## src/rtl/recload_if.sv

```systemverilog
// Receive-load bus between the MAC receive path and recload_sequencer.
// master drives the byte stream and frame strobes; slave drives the register loads and status.
interface recload_if #(
    parameter int unsigned NREG = 6
);
    logic            sof;
    logic            byte_valid;
    logic [7:0]      byte_in;
    logic            eof;
    logic            abort;
    logic [NREG-1:0] reg_load;
    logic [7:0]      regin1;
    logic [7:0]      regin2;
    logic            rec_busy;
    logic            rec_done;
    logic            rec_err;

    modport master (
        output sof, byte_valid, byte_in, eof, abort,
        input  reg_load, regin1, regin2, rec_busy, rec_done, rec_err
    );

    modport slave (
        input  sof, byte_valid, byte_in, eof, abort,
        output reg_load, regin1, regin2, rec_busy, rec_done, rec_err
    );
endinterface

```

## src/rtl/recload_sequencer.sv

```systemverilog
// Packs the destuffed receive byte stream into hi/lo pairs and strobes the ID/control/data registers.
// Optional RECLOAD_CLEAR_EN: clears all receive registers in the cycle after an accepted sof.
module recload_sequencer #(
    parameter int unsigned NREG   = 6,
    parameter int unsigned MAXDLC = 8
) (
    input  logic     clk,
    input  logic     rst,
    recload_if.slave bus
);
    localparam int unsigned IW        = $clog2(NREG);
    localparam int unsigned CW        = $clog2(MAXDLC + 1);
    localparam int unsigned DATA_BASE = 2;

    typedef enum logic [1:0] {IDLE, HI, LO, WAIT_EOF} state_t;

    state_t          state, state_d;
    logic [7:0]      hold, hold_d;
    logic [IW-1:0]   idx, idx_d;
    logic [CW-1:0]   rem, rem_d;
    logic [CW-1:0]   dlc_clamped;
    logic [NREG-1:0] load_d;
    logic [7:0]      r1_d, r2_d;
    logic            busy_d, done_d, err_d;

    // State and registered outputs
    always_ff @(posedge clk) begin
        if (rst) begin
            state        <= IDLE;
            hold         <= '0;
            idx          <= '0;
            rem          <= '0;
            bus.reg_load <= '0;
            bus.regin1   <= '0;
            bus.regin2   <= '0;
            bus.rec_busy <= 1'b0;
            bus.rec_done <= 1'b0;
            bus.rec_err  <= 1'b0;
        end else begin
            state        <= state_d;
            hold         <= hold_d;
            idx          <= idx_d;
            rem          <= rem_d;
            bus.reg_load <= load_d;
            bus.regin1   <= r1_d;
            bus.regin2   <= r2_d;
            bus.rec_busy <= busy_d;
            bus.rec_done <= done_d;
            bus.rec_err  <= err_d;
        end
    end

    // Next state and next outputs; priority abort > sof > eof > byte
    always_comb begin
        state_d = state;
        hold_d  = hold;
        idx_d   = idx;
        rem_d   = rem;
        load_d  = '0;
        r1_d    = '0;
        r2_d    = '0;
        done_d  = 1'b0;
        err_d   = 1'b0;
        dlc_clamped = (32'(hold[3:0]) > MAXDLC) ? CW'(MAXDLC) : CW'(hold[3:0]);

        if (state != IDLE && bus.abort) begin
            state_d = IDLE;
            err_d   = 1'b1;
        end else if (bus.sof && !bus.abort) begin
            err_d   = (state != IDLE);
            state_d = HI;
            idx_d   = '0;
            rem_d   = '0;
            hold_d  = '0;
`ifdef RECLOAD_CLEAR_EN
            load_d  = '1;
`endif
        end else begin
            unique case (state)
                IDLE: begin
                end
                HI: begin
                    if (bus.eof) begin
                        state_d = IDLE;
                        err_d   = 1'b1;
                    end else if (bus.byte_valid) begin
                        // last byte of an odd-length data field goes out zero-padded
                        if (idx >= IW'(DATA_BASE) && rem == CW'(1)) begin
                            load_d  = NREG'(1) << idx;
                            r1_d    = bus.byte_in;
                            rem_d   = '0;
                            state_d = WAIT_EOF;
                        end else begin
                            hold_d  = bus.byte_in;
                            state_d = LO;
                        end
                    end
                end
                LO: begin
                    if (bus.eof) begin
                        state_d = IDLE;
                        err_d   = 1'b1;
                    end else if (bus.byte_valid) begin
                        load_d  = NREG'(1) << idx;
                        r1_d    = hold;
                        r2_d    = bus.byte_in;
                        idx_d   = idx + IW'(1);
                        state_d = HI;
                        if (idx == IW'(1)) begin
                            // hold carries the control byte with the DLC
                            rem_d = dlc_clamped;
                            if (dlc_clamped == '0) state_d = WAIT_EOF;
                        end else if (idx >= IW'(DATA_BASE)) begin
                            rem_d = rem - CW'(2);
                            if (rem == CW'(2)) state_d = WAIT_EOF;
                        end
                    end
                end
                WAIT_EOF: begin
                    if (bus.eof) begin
                        state_d = IDLE;
                        done_d  = 1'b1;
                    end
                end
            endcase
        end

        busy_d = (state_d != IDLE);
    end
endmodule

```

## src/flat_wrapper.sv

```systemverilog
// flat-port wrapper written by rule: the top's interface ports become plain ports
module recload_sequencer_flat 
#(
    parameter int unsigned NREG   = 6,
    parameter int unsigned MAXDLC = 8
)
  (clk, rst, bus_sof, bus_byte_valid, bus_byte_in, bus_eof, bus_abort, bus_reg_load, bus_regin1, bus_regin2, bus_rec_busy, bus_rec_done, bus_rec_err);
  recload_if #(.NREG(NREG)) bus_i ();
  input  logic clk;
  input  logic rst;
  input wire logic [$bits(bus_i.sof)-1:0] bus_sof;
  input wire logic [$bits(bus_i.byte_valid)-1:0] bus_byte_valid;
  input wire logic [$bits(bus_i.byte_in)-1:0] bus_byte_in;
  input wire logic [$bits(bus_i.eof)-1:0] bus_eof;
  input wire logic [$bits(bus_i.abort)-1:0] bus_abort;
  output wire logic [$bits(bus_i.reg_load)-1:0] bus_reg_load;
  output wire logic [$bits(bus_i.regin1)-1:0] bus_regin1;
  output wire logic [$bits(bus_i.regin2)-1:0] bus_regin2;
  output wire logic [$bits(bus_i.rec_busy)-1:0] bus_rec_busy;
  output wire logic [$bits(bus_i.rec_done)-1:0] bus_rec_done;
  output wire logic [$bits(bus_i.rec_err)-1:0] bus_rec_err;
  assign bus_i.sof = bus_sof;
  assign bus_i.byte_valid = bus_byte_valid;
  assign bus_i.byte_in = bus_byte_in;
  assign bus_i.eof = bus_eof;
  assign bus_i.abort = bus_abort;
  assign bus_reg_load = bus_i.reg_load;
  assign bus_regin1 = bus_i.regin1;
  assign bus_regin2 = bus_i.regin2;
  assign bus_rec_busy = bus_i.rec_busy;
  assign bus_rec_done = bus_i.rec_done;
  assign bus_rec_err = bus_i.rec_err;
  recload_sequencer #(.NREG(NREG), .MAXDLC(MAXDLC)) u_core (.clk(clk), .rst(rst), .bus(bus_i));
endmodule
```

## config.mk

```make
export PLATFORM = ihp-sg13g2
export DESIGN_NAME = recload_sequencer_flat
export DESIGN_NICKNAME = d
export VERILOG_FILES = /design/src/rtl/recload_if.sv /design/src/rtl/recload_sequencer.sv /design/src/flat_wrapper.sv
export SDC_FILE = /design/constraint.sdc
export NUM_CORES = 1
export LEC_CHECK = 0
export ABC_CLOCK_PERIOD_IN_PS = 1380
export BUFFER_PORTS_ARGS = -buffer_cell sg13g2_buf_1
export CAP_MARGIN = 0
export CORE_MARGIN = 24
export CORE_UTILIZATION = 55
export CTS_CLUSTER_SIZE = 6
export DETAILED_ROUTE_END_ITERATION = 6
export GPL_TIMING_DRIVEN = 0
export PLACE_DENSITY = 0.89
export SLEW_MARGIN = 10
export SYNTH_ARGS = -nofsm -noshare
export SYNTH_HDL_FRONTEND = slang
export SYNTH_SLANG_ARGS = --single-unit
export TNS_END_PERCENT = 100
```

## constraint.sdc

```tcl
create_clock -name clk -period 1.38 [get_ports clk]
set_clock_uncertainty 0.2 [all_clocks]
set_input_delay 0.069 -clock clk [delete_from_list [all_inputs] [get_ports clk]]
set_output_delay 0.069 -clock clk [all_outputs]
set_load 0.05 [all_outputs]
```

# == Word level (Yosys, flattened, before mapping) ==
# Index checks and enable logic that the tools add are counted.
# totals
regBits,42
input_bits,14
out_inout_bits,25
elab_cells,99
# classes
add_sub_neg,2
order_cmp,2
n_eq_ne,14
shift,1
mux,48
n_bitwise,4
reduce_logical,18
# ops
cell,n
8-bit two-way mux,10
4-bit two-way mux,9
6-bit two-way mux,5
2-bit two-way mux,11
8-bit one-hot mux with 2 select lines,1
3-bit two-way mux,4
"3-bit by 2-bit != test with 1-bit output, second input constant",4
6-bit one-hot mux with 2 select lines,1
2-bit nonzero test,5
4-bit one-hot mux with 2 select lines,1
8-bit AND reduction,1
2-bit one-hot mux with 3 select lines,1
6-bit OR reduction,1
"1-bit by 3-bit << shifter with 6-bit output, first input constant",1
1-bit two-way mux,5
5-bit AND reduction,1
"2-bit equality test, second input constant",2
"4-bit by 1-bit equality test with 1-bit output, second input constant",1
"4-bit by 2-bit equality test with 1-bit output, second input constant",1
"4-bit greater-than comparator, second input constant",1
4-bit zero test,1
"2-bit by 1-bit != test with 1-bit output, second input constant",2
"4-bit by 1-bit != test with 1-bit output, second input constant",1
1-bit inverter,4
other kinds (13),15

# == Longest topological paths before layout ==
# Gate-level depths: netlist (run 1).
# logic_depth
word_depth,11
mapped_depth,7

# == Least setup slack after synthesis (run 1) ==
# No wires, ideal clock.
# synth_path
path_type,reg-to-reg
start,register u_core.idx[1]
end,register u_core.hold[3]
arrival_ps,957
setup_slack_ps,106
path_stages_with_launch,8
path_buffers,2
period_less_slack_ps,1274
path_cell_list,dfrbpq_1 -> or2_1 -> buf_4 -> nand4_1 -> nand3_1 -> buf_8 -> mux2_1 -> and2_1
# synth_via
elab_chain_cells,4
# synth_lines
element,line_no,text
"start, declared",recload_sequencer.sv:19,"logic [IW-1:0] idx, idx_d;"
"start signal, assigned",recload_sequencer.sv:42,idx <= idx_d;
3-bit by 2-bit greater-or-equal comparator with 1-bit output,recload_sequencer.sv:88,if (idx >= IW'(DATA_BASE) && rem == CW'(1)) begin
1-bit logical AND,recload_sequencer.sv:88,
2-bit by 1-bit != test with 1-bit output (no line),-,
5-bit AND reduction (no line),-,
"end signal, assigned",recload_sequencer.sv:41,hold <= hold_d;
"end, declared",recload_sequencer.sv:18,"logic [7:0] hold, hold_d;"
# No other way between the ends.
# A chain may end at the register's enable or synchronous reset.

# == Worst setup path after layout (run 1) ==
# layout_path
start,register u_core.idx[2]
end,register u_core.hold[5]
# The elaborated chain is that of the path after synthesis.

==> reports/qor.yml, run 1 <==
sta:
  hold_violations: 0
  slew_viol_final: 0
  grt_setup_unrepaired: "true"
  max_slew_margin_pct: 87.10
  worstMarginPinSlew_ns: 0.3234
  drv_fanout: 0
  post-route-worst-setup-slack_ns: -0.06078
  fin_crit_ns: 1.441
  fmax_mhz: 694.1
  holdWs_ns: 0.03322
  tns_ns: -0.5787
  fin_crit_sh_pct: 104.4
  setup_viol: 21
worst_setup_path:
  path_class: "register to register"
  cp-end-kind: "register"
  crit_required_ns: 1.29
  cp.arrival_ns: 1.35
  path_max_fanout: 8
  startpoint_type: "register"
route:
  vias: 1902
  wl_per_cell_um: 27.02
  routed_wl_um: 8807
  viasPerCell: 5.834
  first_pass_iters: 4
  ant_nets: 0
  route.detailed.drc: 0
  first_iter_violations: 180
pwr:
  powerDensity_mw_per_mm2: 484.6
  peakVddDrop_uv: 3911
  p_leak_uw: 0.1111
  finalPower_uw: 2331
placed_design:
  dpl.hpwl_um: 4819
  detailed_place.area_mm2: 0.004128
  gp_congestion: 0.4655
  portBuffers: 38
  dpl.cell_count: 274
synthesis:
  synth_area_mm2: 0.003511
  yosysSeqAreaShare_pct: 58.61
  synthXorXnorAreaFrac_pct: 0
  yosysWarnings: 1
  avgSynthCellArea_um2: 18.58
  synth_comb_area_leader: "simple AND/OR/NAND/NOR gates"
  synth_cell_types: 31
  synth_compound_area_share_pct: 11.05
  syn_inst: 189
  synthMuxAreaShare_pct: 4.652
  ys_ff_latch: 42
  synth-simple-area-share_pct: 19.95
layout:
  multi_input_area_mm2: 0.001299
  final_area_mm2: 0.004810
  regArea_mm2: 0.002063
  drive_gt1_share_pct: 13.19
  final_nets: 336
  final_common_cell: "buf_1"
  syn_to_final_growth_pct: 37.00
  stdcell_count: 326
  fillers: 225
  mostFrequentLayoutCells: "buf_1, tiehi, dfrbpq_1"
  num_antenna_cells: 0
die:
  die_h_um: 127.9
  io-pin-count: 39
  start_util_pct: 58.28
  tap-cell-count: 0
  dieArea_mm2: 0.01636
  row_count: 20
  die_w_um: 127.9
  core_region_area_mm2: 0.006024
global_routing:
  grt_usage_pct: 6.883
  grt_pass1_wl_um: 12030
  overflow: 0
  grt_antenna_before_repair: 0
  grt_max_degree: 9
  grt_pass1_vias: 1759
clock_network:
  cts_buffers: 9
  worstSkewPairLatency_ns: 0.23
  cts_buffer_depth: 2
  cts-htree-levels: 3
  cts-root-buf: "buf_4"
  cts_sinks: 42
  clk_pin_slew_ns: 0.05
  cts_tree: "built"
outcome:
  violations: "setup timing"
  status: "finished, violations left"
worst_hold_path:
  hold_path_class: "input pin to register"
run:
  drv_cap: 0
## where the power goes
part	internal [uW]	switching, uW
Sequential	1650	1.81
Combinational	57.1	73.7
Clock	253	297
Total	1960	373
## worst paths after layout
kind                 start  slack [ns]  cells past startpoint                     end
min                    rst        0.03                      4  u_core.bus.reg_load[1]
max reg2reg  u_core.idx[2]       -0.06                      8          u_core.hold[5]
min reg2reg  u_core.idx[2]        0.09                      1  u_core.bus.reg_load[3]
max          u_core.idx[2]       -0.06                      8          u_core.hold[5]
## cells in the mapped netlist
cell type | n | area share, %
a21oi_1 | 6 | 1.6
buf_4 | 2 | 0.83
buf_8 | 1 | 0.67
nand4_1 | 3 | 0.93
or2_1 | 3 | 0.78
a22oi_1 | 9 | 2.8
or4_1 | 1 | 0.41
or3_1 | 1 | 0.36
or3_2 | 1 | 0.41
and3_1 | 2 | 0.72
nand2b_2 | 2 | 0.83
buf_1 | 2 | 0.41
a221oi_1 | 4 | 1.7
o21ai_1 | 14 | 3.6
nor4_1 | 2 | 0.62
and2_1 | 20 | 5.2
tiehi | 1 | 0.21
mux2_1 | 9 | 4.7
nand3b_1 | 1 | 0.36
nor2b_1 | 3 | 0.78
nor3_2 | 2 | 0.93
nor3_1 | 6 | 1.6
inv_1 | 20 | 3.1
dfrbpq_1 | 42 | 59
nor2_1 | 13 | 2.7
nand3_1 | 6 | 1.6
a21o_1 | 4 | 1.4
nand2_1 | 3 | 0.62
nand2b_1 | 2 | 0.52
nor2b_2 | 2 | 0.72
buf_2 | 2 | 0.52
## layout make-up
type,count,share of cell area [%]
multi-input combinational,119,27.01
tie,42,6.337
clock buffer,9,2.716
sequential,42,42.89
clock inverter,6,0.6790
buffer,7,1.962
inverter,20,2.263
timing repair buffer,81,16.14
## metal layers
layer	GRT usage, %	up-vias	wire, um	share of wire [%]
Metal4	0.9787	2	1380	16
Metal5	0	-	0	0
Metal1	-	908	-	-
Metal2	18.80	840	4229	48
Metal3	9.065	152	3196	36
## timing repair
action / CTS / global route
hold buffers: 16 / 0
setup buffers: 7 / 15
setup endpoints to repair: 30 / 28
cloned: 0 / 0
resized for setup: 5 / 16
pin swaps: 3 / 19
endpoints found under the hold margin: 33 / 0
## metrics by stage
step / worst slack [ns] / util (%)
after floorplan: 0.1061 / -
after global placement: -0.05410 / 67.80
after detailed placement: -0.1310 / 68.52
after CTS: 0.01388 / 76.96
after global routing: -0.1148 / 79.85
final: -0.06078 / 79.85
## critical path, cell delays in order (launching register included)
cell and delay (ns):
dfrbpq_2 0.20, or2_1 0.13, buf_8 0.08, nand4_1 0.04
buf_2 0.09, nand3_1 0.17, buf_8 0.15, mux2_1 0.16
and2_1 0.10
## sequential cells by signal, summed over array words and instances (netlist names)
register	count
u_core.bus.rec_busy	1
u_core.bus.rec_done	1
u_core.bus.rec_err	1
u_core.bus.reg_load	6
u_core.bus.regin1	8
u_core.bus.regin2	8
u_core.hold	8
u_core.idx	3
u_core.rem	4
u_core.state	2
## cell families (layout without fill, tap and decap cells)
group                  Yosys count  count (layout)
AO/OA/AOI/OAI                   37              37
multiplexers                     9               9
flip-flops                      42              42
buffers and inverters           27             123
other                            1              42
AND/OR/NAND/NOR                 73              73
Note: power is estimated with default switching activity, not from simulation.
==> inputs of run 2 (changes only) <==
- CORE_UTILIZATION: 55 -> 31
- PLACE_DENSITY: 0.89 -> 0.58
==> run 2 against run 1 <==
The flow now finishes without violations. Final cell count shrank 2.8%. Die area grew 46%. Clock power shrank 1%. Non-clock buffer count shrank 9. Worst setup slack gained 0.13 ns. Total power shrank 0.72%. First-iteration DRC count shrank 70%. Clock-buffer cell count is the same. Critical path type unchanged. Largest cell class unchanged.
==> reports/qor.yml, run 2 (synthesis results as in run 1) <==
sta:
  worstMarginPinSlew_ns: 0.2368
  fin_crit_ns: 1.311
  max_slew_margin_pct: 90.56
  drv_fanout: 0
  slew_viol_final: 0
  holdWs_ns: 0.02935
  fmax_mhz: 762.7
  setup_viol: 0
  fin_crit_sh_pct: 95.01
  hold_violations: 0
worst_setup_path:
  path_max_fanout: 8
  rr_startpoint: "u_core.state[0]"
  reg2reg_depth: 8
  critPathTopFamily: "simple AND/OR/NAND/NOR gates"
  cp.arrival_ns: 1.22
  slowest_delay_ns: 0.19
  startpoint_type: "register"
  crit_path_cell_trace: "buf_4, nand2b_2, nor3_2, buf_8, buf_8, nor2b_2, o21ai_1, o21ai_1"
  cp-end-kind: "register"
  reg2reg_slack_ns: 0.07
  worstReg2RegEnd: "u_core.rem[3]"
  slowest_stage: "dfrbpq_2"
  path_class: "register to register"
  crit_buf_inv: 3
  crit_required_ns: 1.28
route:
  first_pass_iters: 4
  routed_wl_um: 7022
  first_iter_violations: 54
  metal3_length_um: 2910
  wl_per_cell_um: 22.15
  ant_nets: 0
  wl_metal2_um: 3944
  route.metal4.wl_um: 168
  vias: 1613
  highest_layer: "Metal4"
  route.detailed.drc: 0
  viasPerCell: 5.088
placed_design:
  dpl.cell_count: 274
  gp_congestion: 0.4892
  portBuffers: 38
  dpl.hpwl_um: 4991
worst_hold_path:
  min_path_cells: 5
  min_to: "u_core.state[0]"
  min_from: "bus_abort"
  hold_path_class: "input pin to register"
die:
  core_region_area_mm2: 0.01083
  row_count: 27
  start_util_pct: 32.43
  io-pin-count: 39
  die_w_um: 154.4
  die_h_um: 154.4
  dieArea_mm2: 0.02385
  tap-cell-count: 0
run:
  drv_cap: 0
layout:
  mostFrequentLayoutCells: "buf_1, tiehi, dfrbpq_1"
  final_nets: 327
  fillers: 670
  num_antenna_cells: 0
  stdcell_count: 317
  multi_input_area_mm2: 0.001277
  final_common_cell: "buf_1"
  syn_to_final_growth_pct: 36.33
  regArea_mm2: 0.002061
  drive_gt1_share_pct: 11.04
  reg.largest.list: "u_core.bus.regin1: 8 flops, u_core.bus.regin2: 8 flops, u_core.hold: 8 flops"
pwr:
  peakVddDrop_uv: 5237
  finalPower_uw: 2314
  powerDensity_mw_per_mm2: 483.5
  p_leak_uw: 0.3982
clock_network:
  cts_buffers: 9
  cts-htree-levels: 3
  cts_tree: "built"
  cts_sinks: 42
  cts_buffer_depth: 2
  clk_pin_slew_ns: 0.05
  cts-root-buf: "buf_4"
  worstSkewPairLatency_ns: 0.23
global_routing:
  grt_pass1_wl_um: 10920
  overflow: 0
  grt_pass1_vias: 1668
  grt_usage_pct: 4.204
  grt_antenna_before_repair: 0
  grt_max_degree: 9
outcome:
  status: "finished clean"
-- run 2: changes by cell type in the layout (fill, tap and decap cells not counted), moves of 2 or more --
cell	before	now
buf_2	9	3
buf_8	3	5
nor3_2	4	2
nor3_1	4	6
buf_1	57	47
dlygate4sd3_1	16	20
-- run 2: worst max path at each step --
stage	to	slack (ns)	cells past startpoint	startpoint
2_1_floorplan	u_core.hold[3]	0.11	7	u_core.idx[1]
3_3_place_gp	u_core.bus.regin1[7]	-0.1	6	u_core.idx[1]
3_5_place_dp	u_core.rem[3]	-0.16	8	u_core.state[0]
4_1_cts	u_core.rem[3]	0.02	8	u_core.state[0]
5_1_grt	u_core.rem[3]	-0.003	8	u_core.state[0]
6_report	u_core.rem[3]	0.07	8	u_core.state[0]
-- run 2: worst min-delay path, stage by stage --
cell and delay (ns):
buf_1 0.10, o21ai_1 0.07, a21oi_1 0.07, or2_1 0.09
nor2_1 0.04
-- run 2: per-layer routing --
layer / GRT usage [%] / vias up
Metal1: - / 889
Metal2: 11.09 / 686
Metal3: 6.160 / 38
Metal4: 0.1527 / 0
Metal5: 0 / -
-- run 2: layout make-up --
type / instances / area share (%)
buffer: 7 / 2.123
clock buffer: 9 / 2.729
clock inverter: 6 / 0.6823
inverter: 20 / 2.274
multi-input combinational: 119 / 26.69
sequential: 42 / 43.06
tie: 42 / 6.368
timing repair buffer: 72 / 16.07
-- run 2: power breakdown --
group / total, uW / switching (uW) / internal [uW]
clock: 544 / 291 / 253
combinational: 120 / 63.7 / 56.5
sequential: 1650 / 1.44 / 1650
total: 2310 / 356 / 1960
-- run 2: what timing repair did --
| action | 4_1_cts | 5_1_grt |
|---|---|---|
| hold buffers | 20 | 0 |
| endpoints found under the hold margin | 34 | 0 |
| setup endpoints to repair | 31 | 26 |
| setup buffers | 4 | 4 |
| pin swaps | 2 | 3 |
| resized for setup | 7 | 12 |
-- run 2: per-stage QoR --
stage                     setup WS [ns]  util (%)  cell area, um^2   TNS (ns)
after floorplan                  0.1061         -             3808          0
after global placement         -0.09725     37.72             4084    -0.7710
after detailed placement        -0.1628     38.13             4128     -1.758
after CTS                       0.02177     43.37             4696          0
after global routing          -0.003177     44.21             4786  -0.003177
final                           0.06881     44.21             4786          0
==> inputs of run 3 (changes only) <==
- ABC_CLOCK_PERIOD_IN_PS: 1380 -> 1200
- MAX_ROUTING_LAYER: default -> Metal4
- PLACE_DENSITY: 0.58 -> 0.6
- clock period: 1.38 -> 1.2 ns (I/O delays scaled with it)
==> run 3 against run 2 <==
Register-to-register slack worse by 0.18 ns. Final cell count grew 7.3%. Largest cell class unchanged. Clock power is 15% higher. Critical endpoint is now u_core.bus.rec_busy. The flow now finishes with violations (setup timing).
==> reports/qor.yml, run 3 (synthesis results as in run 1) <==
outcome:
  status: "finished, violations left"
  violations: "setup timing"
die:
  die_w_um: 154.4
  row_count: 27
  io-pin-count: 39
  start_util_pct: 32.43
  die_h_um: 154.4
  tap-cell-count: 0
  core_region_area_mm2: 0.01083
  dieArea_mm2: 0.02385
route:
  first_iter_violations: 105
  ant_nets: 0
  wl_per_cell_um: 21.38
  wl_metal2_um: 4207
  route.metal4.wl_um: 325
  first_pass_iters: 4
  route.detailed.drc: 0
  metal3_length_um: 2735
  vias: 1711
  viasPerCell: 5.032
  routed_wl_um: 7268
sta:
  slew_viol_final: 0
  fin_crit_sh_pct: 109.6
  hold_violations: 0
  fmax_mhz: 760.1
  max_slew_margin_pct: 90.77
  setup_viol: 29
  drv_fanout: 0
  grt_setup_unrepaired: "true"
  tns_ns: -1.919
  worstMarginPinSlew_ns: 0.2315
  post-route-worst-setup-slack_ns: -0.1157
  fin_crit_ns: 1.316
global_routing:
  grt_pass1_vias: 1773
  overflow: 0
  grt_usage_pct: 6.025
  grt_max_degree: 9
  grt_antenna_before_repair: 0
  grt_pass1_wl_um: 11330
worst_setup_path:
  slowest_delay_ns: 0.21
  reg2reg_depth: 7
  crit_path_cell_trace: "nor2_2, nand4_1, buf_2, buf_1, nand2_1, a221oi_1, o21ai_1"
  cp-end-kind: "register"
  worstReg2RegEnd: "u_core.bus.rec_busy"
  critPathTopFamily: "simple AND/OR/NAND/NOR gates"
  crit_buf_inv: 2
  path_class: "register to register"
  cp.arrival_ns: 1.21
  startpoint_type: "register"
  reg2reg_slack_ns: -0.12
  crit_required_ns: 1.10
  slowest_stage: "dfrbpq_2"
  path_max_fanout: 4
  rr_startpoint: "u_core.rem[2]"
worst_hold_path:
  min_from: "bus_sof"
  min_to: "u_core.state[0]"
  min_path_cells: 5
  hold_path_class: "input pin to register"
clock_network:
  cts-root-buf: "buf_4"
  cts_tree: "built"
  clk_pin_slew_ns: 0.05
  cts_sinks: 42
  cts_buffers: 9
  cts-htree-levels: 3
  cts_buffer_depth: 2
  worstSkewPairLatency_ns: 0.23
layout:
  mostFrequentLayoutCells: "buf_1, tiehi, dfrbpq_1"
  final_common_cell: "buf_1"
  num_antenna_cells: 0
  final_area_mm2: 0.005000
  drive_gt1_share_pct: 14.12
  final_nets: 349
  reg.largest.list: "u_core.bus.regin1: 8 flops, u_core.bus.regin2: 8 flops, u_core.hold: 8 flops"
  syn_to_final_growth_pct: 42.43
placed_design:
  dpl.hpwl_um: 4908
  detailed_place.area_mm2: 0.004146
  portBuffers: 38
  gp_congestion: 0.6234
pwr:
  peakVddDrop_uv: 4444
  p_leak_uw: 0.3848
  powerDensity_mw_per_mm2: 533.3
run:
  drv_cap: 0
-- run 3: worst reg2reg max path, stage by stage, from the launching register on --
cell      delay, ns
dfrbpq_2       0.21
nor2_2         0.11
nand4_1        0.21
buf_2          0.14
buf_1          0.08
nand2_1        0.04
a221oi_1       0.09
o21ai_1        0.11
-- run 3: area by class of cell --
class | count | area (um^2)
flip-flops and latches | 42 | 2067
tie cells | 42 | 304.8
multi-input cells | 119 | 1310
clock inverters | 6 | 32.66
clock buffers | 10 | 137.9
inverters | 20 | 108.9
repair buffers | 94 | 934.4
fillers | 669 | 5826
plain buffers | 7 | 105.2
-- run 3: worst max path at each step --
stage,slack (ns),depth (start not counted),endpoint,startpoint
global route,-0.17,8,u_core.bus.rec_busy,u_core.idx[2]
global placement,-0.22,6,u_core.bus.regin1[4],u_core.idx[1]
detailed placement,-0.34,8,u_core.rem[3],u_core.state[0]
floorplan,-0.03,7,u_core.hold[3],u_core.idx[1]
finish,-0.12,7,u_core.bus.rec_busy,u_core.rem[2]
CTS,-0.05,7,u_core.hold[6],u_core.idx[2]
-- run 3: metrics by stage --
stage	setup slack [ns]	hold slack, ns	cells	utilization [%]	total power, uW
floorplan	-0.02890	-0.08427	230	-	1985
finish	-0.1157	0.03128	340	46.19	2667
detailed placement	-0.3354	0.03524	274	38.29	2020
CTS	-0.04809	0.01177	326	45.20	2690
global route	-0.1709	0.05619	340	46.19	2774
global placement	-0.2225	0.03572	268	37.89	2015
-- run 3: routing by layer --
metal   GRT usage, %  vias up  part of all wire, %
Metal1             -      938                    -
Metal2         11.99      726                   58
Metal3         6.072       47                   38
Metal4             0        0                  4.5
Metal5             -        -                    0
-- run 3: repair_timing --
item,4_1_cts,5_1_grt
hold buffers,19,0
endpoints found under the setup margin,35,31
pin swaps,23,11
hold endpoints to repair,34,0
gates resized for setup,22,7
setup buffers,17,15
-- run 3: where the power goes --
part           internal (uW)  switching, uW  total, uW
Sequential              1900           1.95       1900
Combinational           69.4           76.4        146
Clock                    300            323        623
